## src/rtl/multiplier_4_bit_unsigned_arb_v.sv

```systemverilog
// Round-robin arbiter sharing one registered 4x4 unsigned multiplier among N_REQ requesters.
// One multiply in flight at a time: IDLE grants, CALC registers the product, HOLD waits for the consumer.

module multiplier_4_bit_unsigned_v (
   input  logic [3:0] i_au,
   input  logic [3:0] i_bu,
   output logic [7:0] o_fu
);
   assign o_fu = {4'b0000, i_au} * {4'b0000, i_bu};
endmodule

module multiplier_4_bit_unsigned_arb_v #(
   parameter int N_REQ = 4,
   parameter int ID_W  = 2,
   parameter int CNT_W = 16
) (
   input  logic                 i_clk,
   input  logic                 i_rst_n,
   input  logic [N_REQ-1:0]     i_req_valid,
   input  logic [4*N_REQ-1:0]   i_req_au,
   input  logic [4*N_REQ-1:0]   i_req_bu,
   output logic [N_REQ-1:0]     o_req_ready,
   output logic                 o_rsp_valid,
   output logic [ID_W-1:0]      o_rsp_id,
   output logic [7:0]           o_rsp_fu,
   input  logic                 i_rsp_ready,
   output logic                 o_busy,
   output logic [CNT_W-1:0]     o_done_cnt
);

   typedef enum logic [1:0] {IDLE, CALC, HOLD} state_t;

   state_t            state_q, state_d;
   logic [ID_W-1:0]   ptr_q, ptr_d;
   logic [3:0]        au_q, au_d, bu_q, bu_d;
   logic [ID_W-1:0]   id_q, id_d;
   logic              rsp_valid_q, rsp_valid_d;
   logic [ID_W-1:0]   rsp_id_q, rsp_id_d;
   logic [7:0]        rsp_fu_q, rsp_fu_d;
   logic [CNT_W-1:0]  done_cnt_q, done_cnt_d;

   logic              gnt_found;
   logic [ID_W-1:0]   gnt_id;
   logic [N_REQ-1:0]  gnt_oh;
   logic [3:0]        gnt_au, gnt_bu;
   logic [7:0]        mul_fu;

   multiplier_4_bit_unsigned_v u_mul (
      .i_au (au_q),
      .i_bu (bu_q),
      .o_fu (mul_fu)
   );

   // Search upward from ptr, wrapping; the first valid requester wins.
   always_comb begin
      int idx;
      gnt_found = 1'b0;
      gnt_id    = '0;
      gnt_oh    = '0;
      gnt_au    = '0;
      gnt_bu    = '0;
      idx       = 0;
      for (int i = 0; i < N_REQ; i++) begin
         idx = int'(ptr_q) + i;
         if (idx >= N_REQ) idx = idx - N_REQ;
         if (!gnt_found && i_req_valid[idx]) begin
            gnt_found   = 1'b1;
            gnt_id      = ID_W'(idx);
            gnt_oh[idx] = 1'b1;
            gnt_au      = i_req_au[4*idx +: 4];
            gnt_bu      = i_req_bu[4*idx +: 4];
         end
      end
   end

   always_comb begin
      state_d     = state_q;
      ptr_d       = ptr_q;
      au_d        = au_q;
      bu_d        = bu_q;
      id_d        = id_q;
      rsp_valid_d = rsp_valid_q;
      rsp_id_d    = rsp_id_q;
      rsp_fu_d    = rsp_fu_q;
      done_cnt_d  = done_cnt_q;
      case (state_q)
         IDLE: begin
            if (gnt_found) begin
               au_d    = gnt_au;
               bu_d    = gnt_bu;
               id_d    = gnt_id;
               ptr_d   = (int'(gnt_id) == N_REQ-1) ? '0 : gnt_id + ID_W'(1);
               state_d = CALC;
            end
         end
         CALC: begin
            rsp_fu_d    = mul_fu;
            rsp_id_d    = id_q;
            rsp_valid_d = 1'b1;
            state_d     = HOLD;
         end
         HOLD: begin
            if (i_rsp_ready) begin
               rsp_valid_d = 1'b0;
               done_cnt_d  = done_cnt_q + CNT_W'(1);
               state_d     = IDLE;
            end
         end
         default: state_d = IDLE;
      endcase
   end

   always_ff @(posedge i_clk or negedge i_rst_n) begin
      if (!i_rst_n) begin
         state_q     <= IDLE;
         ptr_q       <= '0;
         au_q        <= '0;
         bu_q        <= '0;
         id_q        <= '0;
         rsp_valid_q <= 1'b0;
         rsp_id_q    <= '0;
         rsp_fu_q    <= '0;
         done_cnt_q  <= '0;
      end else begin
         state_q     <= state_d;
         ptr_q       <= ptr_d;
         au_q        <= au_d;
         bu_q        <= bu_d;
         id_q        <= id_d;
         rsp_valid_q <= rsp_valid_d;
         rsp_id_q    <= rsp_id_d;
         rsp_fu_q    <= rsp_fu_d;
         done_cnt_q  <= done_cnt_d;
      end
   end

   assign o_req_ready = (state_q == IDLE) ? gnt_oh : '0;
   assign o_rsp_valid = rsp_valid_q;
   assign o_rsp_id    = rsp_id_q;
   assign o_rsp_fu    = rsp_fu_q;
   assign o_busy      = (state_q != IDLE);
   assign o_done_cnt  = done_cnt_q;

endmodule

```

## config.mk

```make
export PLATFORM = ihp-sg13g2
export DESIGN_NAME = multiplier_4_bit_unsigned_arb_v
export DESIGN_NICKNAME = d
export VERILOG_FILES = /design/src/rtl/multiplier_4_bit_unsigned_arb_v.sv
export SDC_FILE = /design/constraint.sdc
export NUM_CORES = 1
export LEC_CHECK = 0
export BUFFER_PORTS_ARGS = -buffer_cell sg13g2_buf_2
export CAP_MARGIN = 20
export CORE_MARGIN = 24
export CORE_UTILIZATION = 30
export CTS_BUF_LIST = sg13g2_buf_4 sg13g2_buf_8
export CTS_CLUSTER_SIZE = 8
export DETAILED_ROUTE_END_ITERATION = 8
export PLACE_DENSITY = 0.47
export SLEW_MARGIN = 0
export SYNTH_ARGS = -nofsm -noshare
export SYNTH_HDL_FRONTEND = slang
export SYNTH_SLANG_ARGS = --single-unit
```

## constraint.sdc

```tcl
create_clock -name i_clk -period 3.3 [get_ports i_clk]
set_input_delay 0.495 -clock i_clk [delete_from_list [all_inputs] [get_ports i_clk]]
set_output_delay 0.495 -clock i_clk [all_outputs]
set_load 0.05 [all_outputs]
```

* After elaboration in Yosys (flattened, before gate mapping) *
Index checks and enable logic that the tools add are counted.

storage, ports and cells
  flip-flop bits (word level) = 41
  bits of input ports = 39
  output and inout bits = 32
  logic and storage cells = 115

operators by class
  add/sub/neg operators = 9
  multipliers = 1
  magnitude comparators = 12
  equal/unequal tests = 5
  shift operators = 8
  mux-type cells = 51
  bitwise gates (word level) = 3
  reductions and logical operators = 17

operator list
  cell                                                  number
  variable part select 16 x 32 -> 4 bit                 8
  >= comparator 32 x 1 -> 1 bit, second input constant  4
  < comparator 32 x 4 -> 1 bit, second input constant   4
  2-to-1 mux 32 bit                                     4
  2-to-1 mux 4 bit                                      13
  2-to-1 mux 1 bit                                      17
  adder 16 x 1 -> 16 bit, second input constant         1
  2-to-1 mux 2 bit                                      7
  OR 4 bit                                              3
  subtractor 3 x 3 -> 4 bit, second input constant      3
  >= comparator 3 bit, second input constant            3
  binary-select mux 1 bit (select 2 bit)                4
  demux 1 bit (select 2 bit)                            4
  multiplier 4 x 4 -> 8 bit                             1
  AND reduction 2 bit                                   4
  logical AND 1 bit                                     7
  adder 2 x 2 -> 3 bit, second input constant           2
  one-hot mux 2 bit (3 select lines)                    1
  equality test 2 x 1 -> 1 bit, second input constant   2
  != test 2 bit, second input constant                  2
  nonzero test 2 bit                                    2
  subtractor 2 x 3 -> 4 bit, second input constant      1
  adder 2 x 1 -> 3 bit, second input constant           1
  >= comparator 2 x 3 -> 1 bit, second input constant   1
  5 further kinds                                       7

* Logic depth before layout (Yosys ltp) *
Gate-level depths: netlist of run 1.

  depth in word-level cells = 17
  mapped depth = 10
  depth with buffers taken out = 7

* Modules after synthesis *
From an unflattened synthesis of run 1, not the netlist that was laid out.

second synthesis, totals
  cells, all modules = 375
  area, all modules = 5603.7 µm²

modules (own cells, without submodules)
  module                           instances  cells an instance  area an instance (µm²)  sequential area each (µm²)
  multiplier_4_bit_unsigned_arb_v  1          264                4392.0                  2008.5
  multiplier_4_bit_unsigned_v      1          111                1211.7                  0.0

* Least setup slack after synthesis of run 1 *
Ideal clock, no wire load.

  kind = input port to output port
  start point = in i_req_valid[1]
  end point = out o_req_ready[3]
  data arrival time = 1.294 ns
  data required time = 2.805 ns
  slack = 1.511 ns
  stages = 5
  path buffers = 1
  path through = buf_1 -> nor2b_1 -> o21ai_1 -> a21oi_1 -> nor2b_1

between the ends
  word-level cells in the longest chain between the ends = 14
  elaborated cells on any way between the ends = 29
  classes of those cells = mux: 20; bitwise: 3; reduce/logical: 6

ends and longest elaborated chain
  what                                                  RTL line  RTL
  start, declared                                       19        input logic [N_REQ-1:0] i_req_valid,
  binary-select mux 1 bit (select 2 bit)                66        if (!gnt_found && i_req_valid[idx]) begin
  2-to-1 mux 1 bit (implied by the code) (2 in series)  66
  2-to-1 mux 1 bit                                      66
  logical NOT 1 bit                                     66
  logical AND 1 bit                                     66
  2-to-1 mux 1 bit                                      66
  logical NOT 1 bit                                     66
  logical AND 1 bit                                     66
  2-to-1 mux 1 bit                                      66
  logical NOT 1 bit                                     66
  logical AND 1 bit                                     66
  2-to-1 mux 4 bit *                                    66
  2-to-1 mux 4 bit *                                    137       assign o_req_ready = (state_q == IDLE) ? gnt_oh : '0;
  end, declared                                         22        output logic [N_REQ-1:0] o_req_ready,

Mark *: on every way between the ends. The rest lies on a longest branch, timed or not. The select of a mux whose other input is x is not followed.

* Worst setup path after layout of run 1 *
  start point = reg state_q[1]
  end point = out o_req_ready[3]

between the ends
  word-level cells in the longest chain between the ends = 2

ends and longest elaborated chain
  what                    RTL line  RTL
  start, declared         33        state_t state_q, state_d;
  start signal, assigned  125       state_q <= state_d;
  logical NOT 2 bit       137
  2-to-1 mux 4 bit        137

No other way between the ends.

==> metrics.csv, run 1 <==
stage;metric;value;unit
run_status;outcome;finished clean;
sta;fmax;513;MHz
global_routing;first_global_vias;3104;
global_routing;grt-ovfl-total;0;
sta;final_max_slew_viol_count;0;
routing;ant_nets;0;
setup_path;cp.required;2.80;ns
setup_path;cpPeakStageDelay;0.24;ns
synthesis;syn_area;5360;um^2
clocking;cts_made_buffers;9;
die;boundaryPins;71;
power;peakVddDrop;2.79;mV
placement;io_buffers;70;
final_layout;stdcell_area;6190;um^2
setup_path;reg2reg_to;o_rsp_fu[5];
clocking;hold_buffers;0;
final_layout;area_delta_synth_final;15.5;%
setup_path;worstSetupPathType;flop to output port;
sta;period_share;59.0;%
placement;post-place-ws;1.29;ns
synthesis;synthDistinctLibCells;31;
routing;vias;2864;
clocking;postCtsSetupBuffers;0;
sta;min_period;1.95;ns
sta;setup_violations;0;
clocking;cts_sinks;41;
die;tapCellCount;0;
synthesis;synth-seq-cells;41;
clocking;cts_tree;built;
clocking;cts.htree.levels;3;
global_routing;grt_pass1_wl;19.0;mm
die;dieArea;33000;um^2
setup_path;crit_chain;nor2_1 > inv_1 > a21oi_1 > o21ai_1 > a21oi_1 > nor2b_1 > buf_2;
sta;clock_skew;0.00918;ns
synthesis;synth_area_per_cell;14.5;um^2
hold_path;worstHoldPathType;flop to flop;
placement;hpwl;9.51;mm
power;power.density;419;nW/um^2
setup_path;cp_slowest_cell;nor2_1;
setup_path;start_kind;flop;
setup_path;cp-end-kind;output port;
global_routing;grt_max_degree;9;
power;power;2590;uW
power;p_int;1580;uW
setup_path;crit_path_end;o_req_ready[3];
setup_path;path_common_cell;a21oi_1;
die;die_h;182;um
global_routing;grtUsageTotal;4.90;%
setup_path;ff2ff_setup_slack;1.48;ns
setup_path;crit_start;state_q[1];
job;maxCapViolCount;0;
die;start_util;31.3;%
synthesis;synth_seq_area_share;37.5;%
clocking;cts_resized;0;
placement;gp_congestion;0.517;
clocking;root_buffer;buf_4;
final_layout;num_antenna_cells;0;
synthesis;syn_nets;409;
synthesis;netlist_instances;370;
sta;postLayoutSetupSlackWorst;1.35;ns
synthesis;yosys_warnings;1;
setup_path;critPathArrivalTime;1.45;ns
sta;worst_pin_slew;0.373;ns
clocking;insertion_delay;0.23;ns
routing;viasPerCell;6.20;
final_layout;fin_util;36.1;%
power;combPwrFrac;51.8;%
placement;dpl-instance-area;6020;um^2
setup_path;rr_startpoint;au_q[2];
power;clkPwrFrac;8.8;%
sta;hold_viol;0;
die;die_x;182;um
power;seq_power_share;39.4;%
routing;wl;11.7;mm
clocking;clk_pin_slew;0.05;ns
routing;drtPass1Iterations;4;
power;p_leak;0.710;uW
setup_path;worstPathMaxFanout;7;
sta;drv_fanout;0;
die;core_area;17100;um^2
routing;drc;0;
power;p_sw;1020;uW
clocking;clockBufferDepth;2;
sta;tns;0;ns
sta;rsz0062_at_grt;no;
sta;slew_headroom;85.1;%
routing;wl_per_cell;25.3;um
final_layout;drive_above_1_share;17.7;%
die;std_cell_rows;34;
final_layout;finalNetCount;496;
setup_path;r2r_cells;9;
power;switching_share;39.2;%
routing;drtIter0Drc;145;
global_routing;grt_antenna_before_repair;0;
==> layout make-up <==
class / count / area (um^2)
Clock inverter: 7 / 38.1
Timing Repair Buffer: 107 / 904
Multi-Input combinational cell: 285 / 3040
Fill cell: 1130 / 11000
Clock buffer: 9 / 131
Sequential cell: 41 / 2010
Inverter: 13 / 70.8
==> layout by cell type, fill, tap and decap left out, drive strengths merged, types with 7 or more instances in the layout <==
cell	Yosys	final
nand3	14	14
a22oi	15	15
a21oi	16	16
o21ai	32	32
dfrbpq	41	41
nand2	48	48
nand3b	7	7
buf	31	116
xnor2	17	17
and2	9	9
a21o	24	24
inv	13	20
nor2	20	20
nand2b	11	11
xor2	7	7
a221oi	21	21
mux2	13	13
==> critical path, delay by kind of cell (launching register included) <==
family	cells	cell delay [ns]
AOI/OAI and AO/OA	3	0.29
buffers and inverters	2	0.34
DFF	1	0.23
and+or+nand+nor	2	0.37
==> logic make-up after synthesis <==
logic type	Yosys count	share of synthesized area [%]
AOI/OAI and AO/OA	108	22.5
xor gates and xnor gates	24	6.50
buffers and inverters	44	5.86
DFF	41	37.5
muxes	13	4.40
and+or+nand+nor	140	23.2
==> synthesized netlist by cell type <==
| master | instances | area, um^2 |
|---|---|---|
| mux2_1 | 13 | 236 |
| nor4_1 | 1 | 10.9 |
| nor4_2 | 1 | 21.8 |
| nor3_1 | 4 | 36.3 |
| a21oi_1 | 16 | 145 |
| or2_1 | 3 | 27.2 |
| and3_1 | 3 | 38.1 |
| o21ai_1 | 32 | 290 |
| and3_2 | 1 | 12.7 |
| a22oi_1 | 15 | 163 |
| buf_4 | 1 | 14.5 |
| xor2_1 | 7 | 102 |
| nor2_1 | 20 | 145 |
| inv_1 | 13 | 70.8 |
| buf_1 | 24 | 174 |
| and4_1 | 2 | 29.0 |
| a221oi_1 | 21 | 305 |
| buf_2 | 6 | 54.4 |
| nand2b_1 | 11 | 99.8 |
| or4_1 | 1 | 14.5 |
| a21o_1 | 24 | 305 |
| xnor2_1 | 17 | 247 |
| or3_1 | 3 | 38.1 |
| and2_1 | 9 | 81.6 |
| nand2_1 | 48 | 348 |
| nand4_1 | 5 | 54.4 |
| dfrbpq_1 | 41 | 2010 |
| nand3b_1 | 7 | 88.9 |
| nor3_2 | 1 | 16.3 |
| nor2b_1 | 6 | 54.4 |
| nand3_1 | 14 | 127 |
==> per-layer routing <==
layer	global-route usage, %	vias up	routed length (um)
Metal5	0	-	0
Metal4	0	0	168
Metal3	8.57	43	5830
Metal2	11.3	1295	5710
Metal1	-	1526	-
==> stage by stage <==
step                      cells  hold WS, ns
after floorplan             370        0.270
after global placement      446        0.271
after detailed placement    446        0.273
after CTS                   462        0.286
after global routing        462        0.306
final                       462        0.281
==> power by group through the flow <==
| stage | logic (uW) | registers [uW] | clock network, uW |
|---|---|---|---|
| CTS | 1350 | 1030 | 239 |
| detailed placement | 1350 | 1040 | 0 |
| global route | 1500 | 1050 | 261 |
| finish | 1340 | 1020 | 228 |
| global placement | 1350 | 1030 | 0 |
| floorplan | 945 | 1130 | 0 |
==> worst min path at each step <==
stage                         startpoint             end  slack, ns  depth (start not counted)
after floorplan                  id_q[1]         id_q[1]       0.27                          2
after global placement    o_done_cnt[15]  o_done_cnt[15]       0.27                          1
after detailed placement  o_done_cnt[15]  o_done_cnt[15]       0.27                          1
after CTS                 o_done_cnt[15]  o_done_cnt[15]       0.29                          1
after global routing      o_done_cnt[15]  o_done_cnt[15]       0.31                          1
final                     o_done_cnt[15]  o_done_cnt[15]       0.28                          1
==> state kept, by name (all words and copies together) (netlist names) <==
name	cells
o_rsp_fu	8
au_q	4
bu_q	4
o_done_cnt	16
id_q	2
o_rsp_id	2
o_rsp_valid	1
state_q	2
ptr_q	2
No activity file was read; power rests on OpenSTA's default activity.
==> run 2, diff against run 1 <==
--- a/config.mk
+++ b/config.mk
@@ -5,6 +5,7 @@
 export SDC_FILE = /design/constraint.sdc
 export NUM_CORES = 1
 export LEC_CHECK = 0
+export ABC_AREA = 1
 export BUFFER_PORTS_ARGS = -buffer_cell sg13g2_buf_2
 export CAP_MARGIN = 20
 export CORE_MARGIN = 24
@@ -12,7 +13,7 @@
 export CTS_BUF_LIST = sg13g2_buf_4 sg13g2_buf_8
 export CTS_CLUSTER_SIZE = 8
 export DETAILED_ROUTE_END_ITERATION = 8
-export PLACE_DENSITY = 0.47
+export PLACE_DENSITY = 0.49
 export SLEW_MARGIN = 0
 export SYNTH_ARGS = -nofsm -noshare
 export SYNTH_HDL_FRONTEND = slang
==> constraint.sdc (replaced) <==
create_clock -name i_clk -period 1.7 [get_ports i_clk]
set_input_delay 0.255 -clock i_clk [delete_from_list [all_inputs] [get_ports i_clk]]
set_output_delay 0.255 -clock i_clk [all_outputs]
set_load 0.05 [all_outputs]
==> metrics.csv, run 2 <==
stage;metric;value;unit;change
placement;gp_congestion;0.535;;+3.5%
sta;min_period;1.74;ns;
global_routing;grt_pass1_wl;18.3;mm;-3.8%
synthesis;synth_seq_area_share;38.7;%;+1.2 points
routing;wl_per_cell;20.9;um;-17%
die;core_area;16900;um^2;-1.4%
final_layout;multi_input_area;2820;um^2;-7.3%
routing;viasPerCell;5.24;;-15%
setup_path;cp_slowest_cell;dfrbpq_2;;
setup_path;critical-path-top-delay-family;simple AND/OR/NAND/NOR gates;;
synthesis;synth_area_per_cell;12.9;um^2;-11%
clocking;cts_sinks;41;;unchanged
setup_path;rr_startpoint;ptr_q[0];;
clocking;clk_pin_slew;0.04;ns;about the same
clocking;root_buffer;buf_4;;
setup_path;crit_chain;buf_2 > o21ai_1 > nor2_2 > buf_1 > buf_1 > buf_1 > nor2_1 > nor3_2 > nor2_2 > nor2b_2 > buf_8;;
setup_path;critPathArrivalTime;1.49;ns;+0.04 ns
die;boundaryPins;71;;unchanged
sta;postLayoutSetupSlackWorst;-0.0417;ns;-1.39 ns
synthesis;yosysTopAreaCell;dfrbpq_1;;
routing;ant_nets;0;;unchanged
run_status;outcome;finished, violations left;;
run_status;violations;negative setup slack;;
hold_path;whs_endpoint;state_q[1];;
setup_path;path_common_cell;buf_1;;
clocking;insertion_delay;0.22;ns;about the same
synthesis;synth_commonest_cells;nand2_1, inv_1, dfrbpq_1;;
clocking;cts_tree;built;;
clocking;cts_made_buffers;9;;unchanged
setup_path;cpPeakStageDelay;0.23;ns;about the same
placement;post-place-ws;0.0848;ns;-1.20 ns
setup_path;cp.required;1.44;ns;-1.36 ns
power;power.density;921;nW/um^2;+120%
synthesis;synth-seq-cells;41;;unchanged
routing;drtPass1Iterations;4;;unchanged
sta;final_max_slew_viol_count;0;;unchanged
final_layout;area_delta_synth_final;27.9;%;
sta;period_share;102;%;
power;peakVddDrop;9.15;mV;+230%
final_layout;drive_above_1_share;26.9;%;+9.1 points
setup_path;crit_start;ptr_q[0];;
sta;worst_pin_slew;0.306;ns;-0.0674 ns
routing;drc;0;;unchanged
hold_path;hold_start;i_rsp_ready;;
synthesis;syn_area;5190;um^2;-3.1%
final_layout;num_antenna_cells;0;;unchanged
synthesis;yosys.cell_count.top_type;nand2_1;;
sta;rsz0062_at_grt;yes;;
placement;io_buffers;70;;unchanged
sta;tns;-0.0537;ns;-0.0537 ns
setup_path;worstPathMaxFanout;7;;unchanged
synthesis;synth.area.top_cells;dfrbpq_1, nand2_1, a21oi_1;;
sta;clock_skew;0.00411;ns;-0.00507 ns
sta;hold_viol;0;;unchanged
die;die_h;180;um;-1.2%
global_routing;grtUsageTotal;4.98;%;+0.075 points
sta;slew_headroom;87.8;%;+2.7 points
hold_path;holdPathStages;2;;+1
clocking;clockBufferDepth;2;;unchanged
global_routing;grt-ovfl-total;0;;unchanged
die;dieArea;32200;um^2;-2.3%
sta;whs;0.182;ns;-0.0993 ns
setup_path;worstSetupPathType;flop to output port;;
routing;drtIter0Drc;109;;-25%
final_layout;finalNetCount;585;;+18%
job;maxCapViolCount;0;;unchanged
die;tapCellCount;0;;unchanged
clocking;hold_buffers;0;;unchanged
setup_path;cp_num_buf_inv;5;;+3
synthesis;yosys_warnings;1;;unchanged
setup_path;start_kind;flop;;
synthesis;synth_flop_cell;dfrbpq_1;;
routing;vias;2887;;+0.80%
sta;setup_violations;2;;+2
die;start_util;30.7;%;-0.53 points
global_routing;grt_max_degree;9;;unchanged
setup_path;ff2ff_setup_slack;0.03;ns;-1.45 ns
global_routing;grt_antenna_before_repair;0;;unchanged
setup_path;reg2reg_to;id_q[1];;
sta;drv_fanout;0;;unchanged
placement;hpwl;9.26;mm;-2.7%
hold_path;worstHoldPathType;input port to flop;;
routing;wl;11.5;mm;-1.4%
final_layout;regArea;2020;um^2;+0.72%
clocking;cts.htree.levels;3;;unchanged
final_layout;largest_reg_flops;16;;unchanged
setup_path;r2r_cells;17;;+8
die;std_cell_rows;34;;unchanged
die;die_x;180;um;-1.2%
global_routing;first_global_vias;3148;;+1.4%
power;p_leak;0.666;uW;-6.2%
synthesis;netlist_instances;401;;+8.4%
synthesis;syn_nets;440;;+7.6%
synthesis;synth_top_area_share;38.7;%;+1.2 points
final_layout;layout_commonest_cell;nand2_1;;
sta;fmax;574;MHz;
synthesis;synthDistinctLibCells;27;;-13%
final_layout;final_cell_mix;nand2_1, buf_2, buf_1;;
power;power;6120;uW;+140%
final_layout;nFillCells;1128;;-0.18%
setup_path;cp-end-kind;output port;;
## run 2: worst max-delay path by stage
stage | endpoint | cells after the start
6_report | o_req_ready[3] | 11
5_1_grt | o_req_ready[3] | 12
4_1_cts | o_req_ready[0] | 13
3_5_place_dp | o_req_ready[2] | 12
3_3_place_gp | o_done_cnt[15] | 14
2_1_floorplan | o_req_ready[3] | 14
## run 2: cell type report
class,count,area share [%]
clock buffer,9,1.97
clock inverter,7,0.574
inverter,60,5.36
multi-input combinational,290,42.4
sequential,41,30.5
timing repair buffer,144,19.2
## run 2: repair_timing
action | in CTS | in global routing
pin swaps | 9 | 11
endpoints found under the setup margin | 4 | 18
setup buffers | 33 | 10
resized for setup | 28 | 19
## run 2: per-layer routing
metal | track usage [%] | wire, um
Metal3 | 8.76 | 5650
Metal4 | 0 | 216
Metal2 | 11.4 | 5670
Metal5 | 0 | 0
## run 2: stage by stage
step | utilization, % | instances | area (um^2)
6_report | 39.3 | 551 | 6640
5_1_grt | 39.3 | 551 | 6640
4_1_cts | 38.7 | 546 | 6540
3_5_place_dp | 35.6 | 498 | 6010
3_3_place_gp | 35.6 | 498 | 6010
2_1_floorplan | - | 401 | 5190
## run 2: logic make-up (layout without fill, tap and decap cells)
family                 Yosys count  count (layout)  synth area share, %
AO/OA/AOI/OAI                   80              80                 15.2
XOR/XNOR                        27              27                 7.55
buffers and inverters           70             220                 8.49
flip-flops                      41              41                 38.7
multiplexers                     6               6                 2.10
AND/OR/NAND/NOR                177             177                 28.0
## run 2: where the power goes
group / total, uW / internal (uW) / switching (uW)
logic: 3680 / 1500 / 2170
registers: 2010 / 1840 / 176
clock network: 427 / 207 / 220
total: 6120 / 3550 / 2570
==> run 3, diff against run 2 <==
--- a/config.mk
+++ b/config.mk
@@ -14,6 +14,7 @@
 export CTS_CLUSTER_SIZE = 8
 export DETAILED_ROUTE_END_ITERATION = 8
 export PLACE_DENSITY = 0.49
+export REMOVE_ABC_BUFFERS = 1
 export SLEW_MARGIN = 0
 export SYNTH_ARGS = -nofsm -noshare
 export SYNTH_HDL_FRONTEND = slang
==> metrics.csv, run 3 (same netlist as run 2, synthesis figures left out) <==
stage;metric;value;unit;change
clocking;insertion_delay;0.23;ns;about the same
setup_path;cpPeakStageDelay;0.24;ns;about the same
die;std_cell_rows;34;;unchanged
hold_path;hold_start;i_rsp_ready;;
routing;ant_nets;0;;unchanged
die;die_x;180;um;unchanged
global_routing;grt_pass1_wl;17.9;mm;-2.4%
sta;hold_viol;0;;unchanged
setup_path;cp.required;1.44;ns;about the same
clocking;cts_sinks;41;;unchanged
setup_path;worstPathMaxFanout;8;;+1
final_layout;finalNonFillerCells;540;;-2.0%
die;tapCellCount;0;;unchanged
final_layout;finalNetCount;574;;-1.9%
power;power.density;924;nW/um^2;+0.36%
sta;setup_violations;4;;+2
setup_path;critical-path-top-delay-family;simple AND/OR/NAND/NOR gates;;
sta;min_period;1.79;ns;+0.0469 ns
clocking;cts_made_buffers;9;;unchanged
final_layout;nFillCells;1106;;-2.0%
sta;slew_headroom;89.0;%;+1.2 points
clocking;clk_pin_slew;0.04;ns;about the same
global_routing;first_global_vias;3007;;-4.5%
global_routing;grtUsageTotal;4.92;%;-0.059 points
global_routing;grt-ovfl-total;0;;unchanged
global_routing;grt_max_degree;9;;unchanged
die;start_util;30.7;%;unchanged
setup_path;cp_slowest_cell;dfrbpq_2;;
sta;worst_pin_slew;0.275;ns;-0.0303 ns
placement;hpwl;9.24;mm;-0.17%
run_status;outcome;finished, violations left;;
setup_path;ff2ff_setup_slack;0.11;ns;+0.08 ns
routing;viasPerCell;5.42;;+3.5%
final_layout;layout_commonest_cell;nand2_1;;
run_status;violations;negative setup slack;;
setup_path;worstSetupPathType;flop to output port;;
placement;dpl.cell_count;496;;-0.40%
routing;drtIter0Drc;130;;+19%
die;core_area;16900;um^2;unchanged
clocking;root_buffer;buf_4;;
job;maxCapViolCount;0;;unchanged
placement;gp_congestion;0.507;;-5.2%
routing;drc;0;;unchanged
routing;wl;11.6;mm;+0.62%
final_layout;num_antenna_cells;0;;unchanged
sta;fmax;559;MHz;-2.6%
setup_path;cp-end-kind;output port;;
sta;postLayoutSetupSlackWorst;-0.0886;ns;-0.0469 ns
final_layout;area_delta_synth_final;25.7;%;
final_layout;drive_above_1_share;26.5;%;-0.38 points
clocking;hold_buffers;0;;unchanged
routing;wl_per_cell;21.5;um;+2.7%
sta;drv_fanout;0;;unchanged
routing;vias;2928;;+1.4%
die;boundaryPins;71;;unchanged
sta;clock_skew;0.00319;ns;-0.000918 ns
setup_path;critPathArrivalTime;1.53;ns;+0.04 ns
hold_path;whs_endpoint;state_q[1];;
clocking;cts.htree.levels;3;;unchanged
die;dieArea;32200;um^2;unchanged
hold_path;worstHoldPathType;input port to flop;;
setup_path;r2r_cells;14;;-3
die;die_h;180;um;unchanged
power;peakVddDrop;18.1;mV;+98%
final_layout;final_cell_mix;nand2_1, buf_2, buf_1;;
sta;period_share;105;%;+2.8 points
global_routing;grt_antenna_before_repair;0;;unchanged
final_layout;largest_reg_flops;16;;unchanged
setup_path;reg2reg_to;au_q[1];;
clocking;cts_tree;built;;
setup_path;start_kind;flop;;
setup_path;cp_num_buf_inv;4;;-1
routing;drtPass1Iterations;4;;unchanged
setup_path;crit_chain;buf_1 > nand2_1 > o21ai_1 > nand2_2 > nand2_2 > nor3_2 > inv_2 > nor2_2 > inv_2 > o21ai_1 > a221oi_1 > nor2_1 > buf_8;;
hold_path;holdPathStages;2;;unchanged
sta;final_max_slew_viol_count;0;;unchanged
final_layout;fin_util;38.6;%;-0.67 points
setup_path;rr_startpoint;ptr_q[0];;
sta;rsz0062_at_grt;yes;;
power;p_leak;0.679;uW;+1.9%
sta;tns;-0.175;ns;-0.121 ns
placement;io_buffers;70;;unchanged
clocking;clockBufferDepth;2;;unchanged
run 3: worst max-delay path by stage:
stage / startpoint / end / slack, ns / depth (start not counted)
finish: ptr_q[0] / o_req_ready[0] / -0.09 / 13
detailed placement: i_req_valid[0] / o_req_ready[3] / 0.04 / 16
global placement: i_req_valid[0] / o_req_ready[3] / 0.07 / 16
global route: ptr_q[0] / o_req_ready[0] / -0.23 / 15
floorplan: ptr_q[0] / o_req_ready[3] / -0.52 / 14
CTS: ptr_q[0] / o_req_ready[0] / -0.02 / 14
run 3: cell type report:
cell class / instances / area (um^2) / area share [%]
clock buffers: 9 / 131 / 2.00
multi-input cells: 290 / 2820 / 43.2
inverters: 60 / 359 / 5.50
repair buffers: 133 / 1160 / 17.8
flip-flops and latches: 41 / 2020 / 30.9
clock inverters: 7 / 38.1 / 0.584
run 3: where the power goes:
group | switching, uW | total [uW] | internal, uW
clock | 221 | 428 | 207
sequential | 178 | 2010 | 1830
combinational | 2190 | 3600 | 1410
run 3: through the flow:
step           setup slack (ns)  total power (uW)  area (um^2)  hold WS [ns]
2_1_floorplan            -0.522              4350         5100         0.272
3_5_place_dp             0.0389              5240         5990         0.273
5_1_grt                  -0.234              6550         6530         0.189
6_report                -0.0886              6030         6530         0.206
3_3_place_gp             0.0670              5230         5990         0.272
4_1_cts                 -0.0206              5840         6290         0.191
run 3: per-layer routing:
metal / part of all wire (%) / wire length [um] / GRT usage, % / up-vias
Metal4: 1.1 / 129 / 0 / 0
Metal5: 0 / 0 / 0 / -
Metal3: 48 / 5550 / 8.30 / 40
Metal2: 51 / 5940 / 11.7 / 1298
Metal1: - / - / - / 1590
run 3: repair_timing:
action                     in CTS  in global routing
setup endpoints to repair       4                  8
pin swaps                       4                 10
gates resized for setup        21                 22
setup buffers                   4                 24
cloned                          0                  0
run 3: worst register-to-register path, delay by kind of cell, from the launching register on:
kind / cells / stage delay (ns)
flops: 1 / 0.24
buf+inv: 10 / 0.96
compound gates: 3 / 0.22
simple gates: 1 / 0.06
